[src/rtl/timer_pkg.sv]
// Shared definitions for the countdown timer: FSM state type, BCD digit
// limits and the load-time digit clamp.
package timer_pkg;

  typedef enum logic [1:0] {
    ST_IDLE    = 2'd0,
    ST_RUN     = 2'd1,
    ST_PAUSE   = 2'd2,
    ST_EXPIRED = 2'd3
  } state_t;

  localparam logic [3:0] BCD_DIGIT_MAX   = 4'd9;
  localparam logic [3:0] BCD_SS_TENS_MAX = 4'd5;

  function automatic logic [3:0] clamp_digit(input logic [3:0] d, input logic [3:0] mx);
    return (d > mx) ? mx : d;
  endfunction

  // Forces an arbitrary {mm, ss} byte pair into a legal MM:SS BCD value.
  function automatic logic [15:0] load_clamp(input logic [7:0] mm, input logic [7:0] ss);
    return {clamp_digit(mm[7:4], BCD_DIGIT_MAX),
            clamp_digit(mm[3:0], BCD_DIGIT_MAX),
            clamp_digit(ss[7:4], BCD_SS_TENS_MAX),
            clamp_digit(ss[3:0], BCD_DIGIT_MAX)};
  endfunction

endpackage

[src/rtl/bcd_mmss_sub.sv]
// Combinational MM:SS BCD minus N seconds, floored at 00:00.
// sat is high when the subtraction reaches or passes zero, i.e. the result
// is 00:00.
module bcd_mmss_sub (
  input  logic [15:0] mmss_in,
  input  logic [12:0] sub_sec,
  output logic [15:0] mmss_out,
  output logic        sat
);

  logic [12:0] total;
  logic [12:0] rem;
  logic [6:0]  mm_bin;
  logic [5:0]  ss_bin;

  // Go through binary seconds so the minute/second borrow falls out of the
  // divide instead of a chain of per-digit borrows.
  always_comb begin
    total  = 13'(mmss_in[15:12]) * 13'd600 + 13'(mmss_in[11:8]) * 13'd60
           + 13'(mmss_in[7:4]) * 13'd10 + 13'(mmss_in[3:0]);
    sat    = (sub_sec >= total);
    rem    = sat ? 13'd0 : (total - sub_sec);
    mm_bin = 7'(rem / 13'd60);
    ss_bin = 6'(rem % 13'd60);
    mmss_out = {4'(mm_bin / 7'd10), 4'(mm_bin % 7'd10),
                4'(ss_bin / 6'd10), 4'(ss_bin % 6'd10)};
  end

endmodule

[src/rtl/bomb_countdown.sv]
// MM:SS countdown timer with pause, load presets and expiry pulse.
// Optional feature: define BOMB_COUNTDOWN_PENALTY_EN to honour the penalty
// input; otherwise the port exists but is ignored.
//
// state    | meaning
// ---------+----------------------------------------------
// IDLE     | preset loaded, waiting for start
// RUN      | counting ms_tick pulses, decrementing seconds
// PAUSE    | frozen, ms counter held
// EXPIRED  | reached 00:00, only load leaves
module bomb_countdown
  import timer_pkg::*;
#(
  parameter int MS_PER_SEC  = 1000,
  parameter int PENALTY_SEC = 10
) (
  input  logic        clk,
  input  logic        rst,
  input  logic        ms_tick,
  input  logic        load,
  input  logic [7:0]  load_mm,
  input  logic [7:0]  load_ss,
  input  logic        start,
  input  logic        pause,
  input  logic        penalty,
  output logic [15:0] digits,
  output logic        sec_tick,
  output logic        running,
  output logic        expired,
  output logic        boom
);

  localparam int MS_W = (MS_PER_SEC > 1) ? $clog2(MS_PER_SEC) : 1;
  localparam logic [MS_W-1:0] MS_LAST = MS_W'(MS_PER_SEC - 1);

  state_t          state, state_nxt;
  logic [MS_W-1:0] ms_cnt, ms_cnt_nxt;
  logic [15:0]     digits_nxt;
  logic            sec_tick_nxt, boom_nxt;
  logic            sec_due, pen_due;
  logic [12:0]     sub_amt;
  logic [15:0]     sub_res;
  logic            sub_sat;

  assign sec_due = (state == ST_RUN) && ms_tick && (ms_cnt == MS_LAST);

`ifdef BOMB_COUNTDOWN_PENALTY_EN
  localparam int PEN_CLAMP = (PENALTY_SEC > 5999) ? 5999 : PENALTY_SEC;
  localparam logic [12:0] PEN_AMT = 13'(PEN_CLAMP);

  // A penalty landing on a second boundary takes the extra second too.
  assign pen_due = penalty && ((state == ST_RUN) || (state == ST_PAUSE));
  assign sub_amt = pen_due ? (PEN_AMT + 13'(sec_due)) : 13'd1;
`else
  localparam int unused_pen_sec = PENALTY_SEC;
  logic unused_penalty;

  assign unused_penalty = penalty;
  assign pen_due        = 1'b0;
  assign sub_amt        = 13'd1;
`endif

  bcd_mmss_sub u_sub (
    .mmss_in  (digits),
    .sub_sec  (sub_amt),
    .mmss_out (sub_res),
    .sat      (sub_sat)
  );

  // Next-state and next-output decode; load > penalty > second > pause > start.
  always_comb begin
    state_nxt    = state;
    ms_cnt_nxt   = ms_cnt;
    digits_nxt   = digits;
    sec_tick_nxt = 1'b0;
    boom_nxt     = 1'b0;
    if (load) begin
      state_nxt  = ST_IDLE;
      digits_nxt = load_clamp(load_mm, load_ss);
      ms_cnt_nxt = '0;
    end else begin
      case (state)
        ST_IDLE: begin
          if (start) begin
            if (digits == 16'h0000) begin
              state_nxt = ST_EXPIRED;
              boom_nxt  = 1'b1;
            end else begin
              state_nxt = ST_RUN;
            end
          end
        end
        ST_RUN: begin
          if (ms_tick) ms_cnt_nxt = sec_due ? '0 : ms_cnt + 1'b1;
          if (pen_due || sec_due) begin
            digits_nxt   = sub_res;
            sec_tick_nxt = sec_due;
            if (sub_sat) begin
              state_nxt = ST_EXPIRED;
              boom_nxt  = 1'b1;
            end
          end else if (pause) begin
            state_nxt = ST_PAUSE;
          end
        end
        ST_PAUSE: begin
          if (pen_due) begin
            digits_nxt = sub_res;
            if (sub_sat) begin
              state_nxt = ST_EXPIRED;
              boom_nxt  = 1'b1;
            end
          end else if (start) begin
            if (digits == 16'h0000) begin
              state_nxt = ST_EXPIRED;
              boom_nxt  = 1'b1;
            end else begin
              state_nxt = ST_RUN;
            end
          end
        end
        default: begin
          digits_nxt = 16'h0000;
        end
      endcase
    end
  end

  // State and registered outputs; reset wins over everything including load.
  always_ff @(posedge clk) begin
    if (!rst) begin
      state    <= ST_IDLE;
      ms_cnt   <= '0;
      digits   <= 16'h0000;
      sec_tick <= 1'b0;
      running  <= 1'b0;
      expired  <= 1'b0;
      boom     <= 1'b0;
    end else begin
      state    <= state_nxt;
      ms_cnt   <= ms_cnt_nxt;
      digits   <= digits_nxt;
      sec_tick <= sec_tick_nxt;
      running  <= (state_nxt == ST_RUN);
      expired  <= (state_nxt == ST_EXPIRED);
      boom     <= boom_nxt;
    end
  end

endmodule

[config.mk]
export PLATFORM = asap7
export DESIGN_NAME = bomb_countdown
export DESIGN_NICKNAME = d
export VERILOG_FILES = /design/src/rtl/timer_pkg.sv /design/src/rtl/bcd_mmss_sub.sv /design/src/rtl/bomb_countdown.sv
export SDC_FILE = /design/constraint.sdc
export NUM_CORES = 1
export LEC_CHECK = 0
export ABC_AREA = 1
export BUFFER_PORTS_ARGS = -buffer_cell BUFx2_ASAP7_75t_R
export CAP_MARGIN = 30
export CORE_MARGIN = 1
export CORE_UTILIZATION = 45
export CORNER = WC
export DETAILED_ROUTE_END_ITERATION = 10
export SETUP_SLACK_MARGIN = 30.0
export SLEW_MARGIN = 20
export SYNTH_ARGS = -nofsm -noshare
export SYNTH_HDL_FRONTEND = slang
export SYNTH_SLANG_ARGS = --single-unit
[constraint.sdc]
# times in ps, capacitances in fF
create_clock -name clk -period 2320 [get_ports clk]
set_input_delay 116 -clock clk [delete_from_list [all_inputs] [get_ports clk]]
set_output_delay 116 -clock clk [all_outputs]
set_load 3 [all_outputs]
==> results.md, run 1 <==
- DRT Wirelength: 1.39 mm
- Die width: 14.9 um
- Clock Path Buffers: 2
- Arrival @ worst endpoint: 2253 ps
- WL M3: 730 um
- Fin nets: 833
- Main synth FF type: DFFHQNx1
- CP max FO: 9
- RSZ-0062 raised after global routing: no
- Clock sink count: 31
- Cell Rows: 47
- Worst Hold Class: register to register
- CP dominant cell by count: OAI21x1
- Max Cap Viol: 0
- DR WL M4: 63 um
- Slew margin rel.: 0.577
- Drt first pass iters: 4
- Wl on M2: 567 um
- Cells after synthesis: 711
- WL/cell: 1.55 um
- Hold Buf Count CTS: 0
- Min cycle time layout: 2195 ps
- Drc violations: 0
- Global-route wire length before repair: 2.35 mm
- Number of global-route vias before repair: 5438
- Total core area: 162 um2
- Antenna Nets Post-Route: 0
- Worst setup EP type: register
- CP required: 2378 ps
- Mapped Avg Cell Area: 0.105 um2
- Die Area: 221 um2
- Seq/Total Area, Yosys: 0.121
- Worst slew pin tran: 135 ps
- Crit Path Category: register to register
- Period utilization: 0.946
- Clk Latency, worst-skew pair: 78 ps
- Ranking of synthesized cells by area: DFFHQNx1 12%, AOI21x1 9.4%, NOR2x1 9.3%
- Synth top area share: 0.121
- Largest net degree at the start of global routing: 18
- CTS clk-pin slew, worst paths: 31 ps
- Pins Over Slew Limit: 0
- Layout cell share with drive strength beyond 1: 0.326
- Startpoint types: register
- Crit path max-delay cell type: DFFHQNx2
- Grt ovf: 0
- Mapped Area: 74.6 um2
- IO buf count: 40
- Area leader, netlist: DFFHQNx1
- # diodes: 0
- Final setup fails: 0
- Outcome: finished clean
- H-tree depth: 2
- Yosys warns: 1
- Overall Global Routing Usage: 0.0760
- CP peak stage delay: 129 ps
- Layout area overhead: 13.2%
- Hold Violations, Final: 0
- Vias: 5774
- Post-DP HPWL: 1.17 mm
- Most common cell after layout, fill and taps aside: INVx1
- Initial Utilization: 0.459
- Commonest cells after routing, fill and taps aside: 129 x INVx1, 92 x BUFx2, 76 x NOR2x1
- CTS Buf Count: 5
- CTS root buf: BUFx4
- Netlist cell types: 40
- CTS tree: done
- Die Y-Extent: 14.9 um
- Fmax: 0.455 GHz
- Vias per Instance: 6.45
- I/O pins: 43
- Setup TNS: 0 ps
- Synth async-reset ratio: 0
- 1st-iter DRT viols: 153
- Synth Register Bits: 31
- Clock skew: 4.75 ps
- Final GP Congestion: 0.565
==> metrics by stage <==
stage	instance area, um2	worst slack (ps)	hold WS, ps	utilization	instances
3_5_place_dp	80.0	24.6	87.9	0.493	846
4_1_cts	80.9	44.7	88.5	0.498	855
5_1_grt	84.5	17.2	87.8	0.520	895
6_report	84.5	125	87.7	0.520	895
3_3_place_gp	80.0	49.0	87.0	0.493	846
2_1_floorplan	74.6	98.7	83.6	-	712
==> critical path, delay by kind of cell, from the launching register on <==
family | cells | cell delay (ps)
simple gates | 23 | 811
compound gates | 23 | 767
fa+ha+maj | 2 | 201
flops | 1 | 129
xor+xnor | 2 | 128
buf+inv | 4 | 128
==> layer usage <==
metal / vias up / global-route usage / share of wire
M2: 3107 / 0.175 / 0.41
M6: 0 / 0 / 0
M5: 0 / 0.0119 / 0.019
M3: 189 / 0.164 / 0.53
M4: 39 / 0.0123 / 0.045
M1: 2439 / - / -
M7: - / 0 / 0
==> timing repair <==
action	in CTS	in global routing
setup endpoints to repair	3	5
pin swaps	1	32
gates cloned	0	0
setup buffers	1	40
resized for setup	3	15
==> cell usage after synthesis (10+ instances only) <==
library cell / instances
INVx1: 135
NOR2x1: 79
NAND2x1: 71
AOI21x1: 60
OAI21x1: 59
XOR2x2: 37
AND2x2: 34
AND3x1: 32
DFFHQNx1: 31
AO21x1: 30
OA21x2: 28
AOI211x1: 12
BUFx2: 11
NAND3x1: 11
FAx1: 10
XNOR2x2: 10
==> state kept, by name, summed over array words and instances, names as in the netlist <==
name / cells
ms_cnt: 10
running: 1
sec_tick: 1
expired: 1
boom: 1
state: 2
digits: 15
==> final timing paths <==
path | cells past startpoint | from | endpoint | slack [ps]
worst max-delay path | 54 | digits[13] | digits[1] | 125
worst min register to register | 1 | ms_cnt[9] | ms_cnt[9] | 88
worst min-delay path | 1 | ms_cnt[9] | ms_cnt[9] | 88
worst max register to register | 54 | digits[13] | digits[1] | 125
==> layout make-up <==
type / count / area (um2)
fillers: 927 / 77.9
repair buffers: 96 / 7.13
tie cells: 2 / 0.0875
well taps: 94 / 2.74
inverters: 143 / 6.53
multi-input cells: 521 / 58.1
clock buffers: 8 / 0.816
flip-flops and latches: 31 / 9.10
==> cell families (layout without fill, tap and decap cells) <==
family          count (synthesis)  in the layout  share of synthesized area
flops                          31             31                      0.121
xor+xnor                       48             48                      0.103
fa+ha+maj                      10             10                     0.0274
buf+inv                       158            247                      0.105
compound gates                204            204                      0.318
simple gates                  259            259                      0.324
other cells                     1              2                   0.000586
Power of run 1 is not shown: default switching activity piles up to over one toggle a cycle in this logic, so the estimate is an artifact.
==> run 2, diff against run 1 <==
--- a/config.mk
+++ b/config.mk
@@ -6,11 +6,12 @@
 export NUM_CORES = 1
 export LEC_CHECK = 0
 export ABC_AREA = 1
-export BUFFER_PORTS_ARGS = -buffer_cell BUFx2_ASAP7_75t_R
+export BUFFER_PORTS_ARGS = -buffer_cell BUFx4_ASAP7_75t_R
 export CAP_MARGIN = 30
 export CORE_MARGIN = 1
 export CORE_UTILIZATION = 45
 export CORNER = WC
+export CTS_CLUSTER_DIAMETER = 20
 export DETAILED_ROUTE_END_ITERATION = 10
 export SETUP_SLACK_MARGIN = 30.0
 export SLEW_MARGIN = 20
==> run 2 against run 1 <==
Non-clock buffer count rose by 4. Count of clock-buffer cells in the layout did not move. Worst setup slack got worse by 2.4 ps. Core utilization rose by 0.95 points. Critical path depth rose by 2. Cell area rose by 1.8%. Clock skew fell by 0.38 ps. Cell count rose by 0.45%. Sequential cell count did not move. Fmax fell by 0.11%. Register-to-register slack got worse by 2 ps. Highest routed layer unchanged.
==> results.md, run 2 (synthesis results as in run 1) <==
- Hold Buf Count CTS: 0
- Biggest register: digits
- 1st-iter DRT viols: 62
- Worst Hold Class: register to register
- Drc violations: 0
- Vias: 5707
- CTS tree: done
- Clock sink count: 31
- CP required: 2378 ps
- CP dominant cell by count: AOI21x1
- Initial Utilization: 0.459
- CTS root buf: BUFx4
- Final GP Congestion: 0.562
- Clk Latency, worst-skew pair: 77 ps
- Crit path max-delay cell type: DFFHQNx2
- Slew margin rel.: 0.545
- Period utilization: 0.947
- Multi-input logic area: 58.0 um2
- Post-DP HPWL: 1.18 mm
- Clock skew: 4.37 ps
- DRT Wirelength: 1.40 mm
- Layout area overhead: 15.3%
- I/O pins: 43
- Worst setup EP type: register
- Startpoint types: register
- FILL cells: 931
- Slack of the critical path: 122 ps
- Layout cell share with drive strength beyond 1: 0.327
- CP max FO: 8
- Overall Global Routing Usage: 0.0773
- Max Cap Viol: 0
- Vias per Instance: 6.35
- Final setup fails: 0
- CTS clk-pin slew, worst paths: 30 ps
- Antenna Nets Post-Route: 0
- IO buf count: 40
- Hold Violations, Final: 0
- Max FFs per register: 15
- Worst slew pin tran: 146 ps
- Min cycle time layout: 2198 ps
- Biggest regs: digits x15, ms_cnt x10, state x2
- Total core area: 162 um2
- Die width: 14.9 um
- Drt first pass iters: 4
- Grt ovf: 0
- CTS Buf Count: 5
- Largest net degree at the start of global routing: 18
- Number of global-route vias before repair: 5480
- Die Area: 221 um2
- RSZ-0062 raised after global routing: no
- CP peak stage delay: 127 ps
- # diodes: 0
- Fmax: 0.455 GHz
- Crit Path Category: register to register
- H-tree depth: 2
- Most common cell after layout, fill and taps aside: INVx1
- Clock Path Buffers: 2
- Outcome: finished clean
- Commonest cells after routing, fill and taps aside: 130 x INVx1, 77 x NOR2x1, 69 x NAND2x1
- Fin nets: 837
- Cell Rows: 47
- Arrival @ worst endpoint: 2255 ps
- Global-route wire length before repair: 2.38 mm
- Register area: 9.10 um2
- Pre-CTS worst setup slack: -3.04 ps
- Pins Over Slew Limit: 0
- Die Y-Extent: 14.9 um
- Setup TNS: 0 ps
- Placed cells: 842
- WL/cell: 1.55 um
- Fin cells: 899
[run 2: cell count changes in the layout (fill, tap and decap cells not counted), sizes merged]
cell	delta
BUF	+4
[run 2: worst max-delay path, delay by kind of cell (launching register included)]
kind,cells,cell delay [ps]
xor gates and xnor gates,4,202
buffers and inverters,7,229
and+or+nand+nor,23,788
AOI/OAI and AO/OA,20,682
adders and majority gates,2,139
DFF,1,127
[run 2: worst paths after layout]
| kind | depth (start not counted) | end | slack, ps | start |
|---|---|---|---|---|
| max | 56 | digits[2] | 122 | digits[13] |
| min | 1 | ms_cnt[9] | 87 | ms_cnt[9] |
| max reg2reg | 56 | digits[2] | 122 | digits[13] |
| min reg2reg | 1 | ms_cnt[9] | 87 | ms_cnt[9] |
[run 2: layout make-up]
cell class,instances,area share
inverters,143,0.0759
tie cells,2,0.00102
multi-input cells,521,0.674
well taps,94,0.0319
flip-flops and latches,31,0.106
clock buffers,8,0.0100
repair buffers,100,0.101
[run 2: metal layers]
layer | vias up | wire length (um) | global-route usage
M1 | 2448 | - | -
M2 | 3074 | 560 | 0.174
M3 | 149 | 737 | 0.168
M4 | 36 | 65 | 0.0139
M5 | 0 | 32 | 0.0134
M6 | 0 | 0 | 0
M7 | - | 0 | 0
[run 2: timing repair]
item | CTS | global route
setup buffers | 3 | 46
pin swaps | 3 | 37
setup endpoints to repair | 4 | 5
resized for setup | 3 | 13
cloned | 0 | 0
[run 2: through the flow]
step,hold slack (ps),utilization,instance area (um2)
after detailed placement,87.6,0.498,80.9
after CTS,88.1,0.505,82.0
after global placement,86.9,0.498,80.9
after floorplan,83.6,-,74.6
after global routing,89.3,0.530,86.0
final,87.3,0.530,86.0
Power of run 2 is left out for the same reason.
==> run 3, diff against run 2 <==
--- a/config.mk
+++ b/config.mk
@@ -11,10 +11,10 @@
 export CORE_MARGIN = 1
 export CORE_UTILIZATION = 45
 export CORNER = WC
+export CTS_BUF_LIST = BUFx4_ASAP7_75t_R BUFx8_ASAP7_75t_R
 export CTS_CLUSTER_DIAMETER = 20
 export DETAILED_ROUTE_END_ITERATION = 10
 export SETUP_SLACK_MARGIN = 30.0
-export SLEW_MARGIN = 20
 export SYNTH_ARGS = -nofsm -noshare
 export SYNTH_HDL_FRONTEND = slang
 export SYNTH_SLANG_ARGS = --single-unit
==> run 3 against run 2 <==
Cell area fell by 0.10%. Register-to-register slack barely moved. Count of clock-buffer cells in the layout fell by 1. Global-route usage barely moved. Worst setup slack improved by 0.29 ps. Worst hold slack barely moved. Core utilization fell by 0.054 points. Sequential share of layout area barely moved. Non-clock buffer count did not move. Sequential cell count did not move. Largest cell class unchanged.
==> results.md, run 3 (synthesis results as in run 1) <==
- Largest net degree at the start of global routing: 18
- Setup TNS: 0 ps
- Min cycle time layout: 2198 ps
- Antenna Nets Post-Route: 0
- Grt ovf: 0
- IO buf count: 40
- Worst setup EP type: register
- Worst slew pin tran: 147 ps
- Die Area: 221 um2
- RSZ-0062 raised after global routing: no
- Most common cell after layout, fill and taps aside: INVx1
- Hold Violations, Final: 0
- Biggest register: digits
- Startpoint types: register
- CP required: 2377 ps
- Layout area overhead: 15.2%
- CTS tree: done
- CP max FO: 8
- Number of global-route vias before repair: 5479
- Reg-to-Reg End: digits[2]
- Placed cells: 842
- CTS root buf: BUFx4
- Vias: 5724
- Clock skew: 4.58 ps
- Hold Buf Count CTS: 0
- Fin nets: 837
- Crit path max-delay cell type: DFFHQNx2
- Worst Setup SP: digits[13]
- Post-DP HPWL: 1.18 mm
- Final GP Congestion: 0.562
- Max FFs per register: 15
- Crit Path Category: register to register
- Arrival @ worst endpoint: 2255 ps
- CTS Buf Count: 5
- Initial Utilization: 0.459
- Biggest regs: digits x15, ms_cnt x10, state x2
- CP dominant cell by count: AOI21x1
- DR WL M4: 65 um
- Global-route wire length before repair: 2.37 mm
- CTS clk-pin slew, worst paths: 31 ps
- 1st-iter DRT viols: 80
- WL/cell: 1.55 um
- Clock sink count: 31
- Wl on M2: 560 um
- DRT Wirelength: 1.40 mm
- Drc violations: 0
- Slew margin rel.: 0.542
- Outcome: finished clean
- Reg-to-reg slack, setup: 122 ps
- Commonest cells after routing, fill and taps aside: 130 x INVx1, 77 x NOR2x1, 69 x NAND2x1
- Fmax: 0.455 GHz
- Clk Latency, worst-skew pair: 77 ps
- Period utilization: 0.947
- Overall Global Routing Usage: 0.0770
- Layout cell share with drive strength beyond 1: 0.327
- Final setup fails: 0
- Pins Over Slew Limit: 0
- Crit path to: digits[2]
- WL M3: 746 um
- Die width: 14.9 um
- CP peak stage delay: 127 ps
- Clock Path Buffers: 2
- Total core area: 162 um2
- # diodes: 0
- H-tree depth: 2
- Worst Hold Class: register to register
- Max Cap Viol: 0
- I/O pins: 43
- Fin cells: 899
- Reg2reg start: digits[13]
- Cell Rows: 47
- Pre-CTS worst setup slack: -3.04 ps
- Die Y-Extent: 14.9 um
- FF-to-FF path depth: 56
- Hold Path Stages: 1
- Slack of the critical path: 122 ps
- Drt first pass iters: 3
- Vias per Instance: 6.37
## run 3: changes by cell type in the layout (fill, tap and decap cells not counted)
cell and change:
INVx2 +1, BUFx10 -1, BUFx4 +2, BUFx2 -2
## run 3: how the worst min path moves through the flow
stage               from   endpoint
6_report       ms_cnt[9]  ms_cnt[9]
5_1_grt              rst  digits[0]
4_1_cts        ms_cnt[9]  ms_cnt[9]
3_5_place_dp   ms_cnt[9]  ms_cnt[9]
3_3_place_gp   ms_cnt[9]  ms_cnt[9]
2_1_floorplan  ms_cnt[9]  ms_cnt[9]
## run 3: area by class of cell
| class | count | area [um2] |
|---|---|---|
| fillers | 933 | 76.5 |
| repair buffers | 100 | 8.69 |
| tie cells | 2 | 0.0875 |
| clock buffers | 7 | 0.714 |
| clock inverters | 1 | 0.0583 |
| multi-input cells | 521 | 58.0 |
| well taps | 94 | 2.74 |
| flip-flops and latches | 31 | 9.10 |
| inverters | 143 | 6.53 |
## run 3: what timing repair did
| item | in CTS | in global routing |
|---|---|---|
| setup buffers | 3 | 46 |
| setup endpoints to repair | 4 | 5 |
| cloned | 0 | 0 |
| pin swaps | 3 | 37 |
| gates resized for setup | 3 | 13 |
## run 3: worst max-delay path: cells and delay by family, from the launching register on
kind | cells | cell delay [ps]
flops | 1 | 127
compound gates | 20 | 682
xor+xnor | 4 | 202
buf+inv | 7 | 229
fa+ha+maj | 2 | 139
simple gates | 23 | 788
## run 3: metrics by stage
step / hold WS [ps] / cell area, um2 / utilization
2_1_floorplan: 83.6 / 74.6 / -
3_3_place_gp: 86.9 / 80.9 / 0.498
3_5_place_dp: 87.6 / 80.9 / 0.498
4_1_cts: 88.1 / 81.9 / 0.504
5_1_grt: 90.9 / 85.9 / 0.529
6_report: 87.3 / 85.9 / 0.529
## run 3: per-layer routing
| metal | GRT usage | part of all wire | up-vias |
|---|---|---|---|
| M7 | 0 | 0 | - |
| M6 | 0 | 0 | 0 |
| M5 | 0.0117 | 0.017 | 0 |
| M4 | 0.0139 | 0.047 | 31 |
| M3 | 0.168 | 0.53 | 156 |
| M2 | 0.174 | 0.40 | 3089 |
| M1 | - | - | 2448 |
Power of run 3 is left out for the same reason.
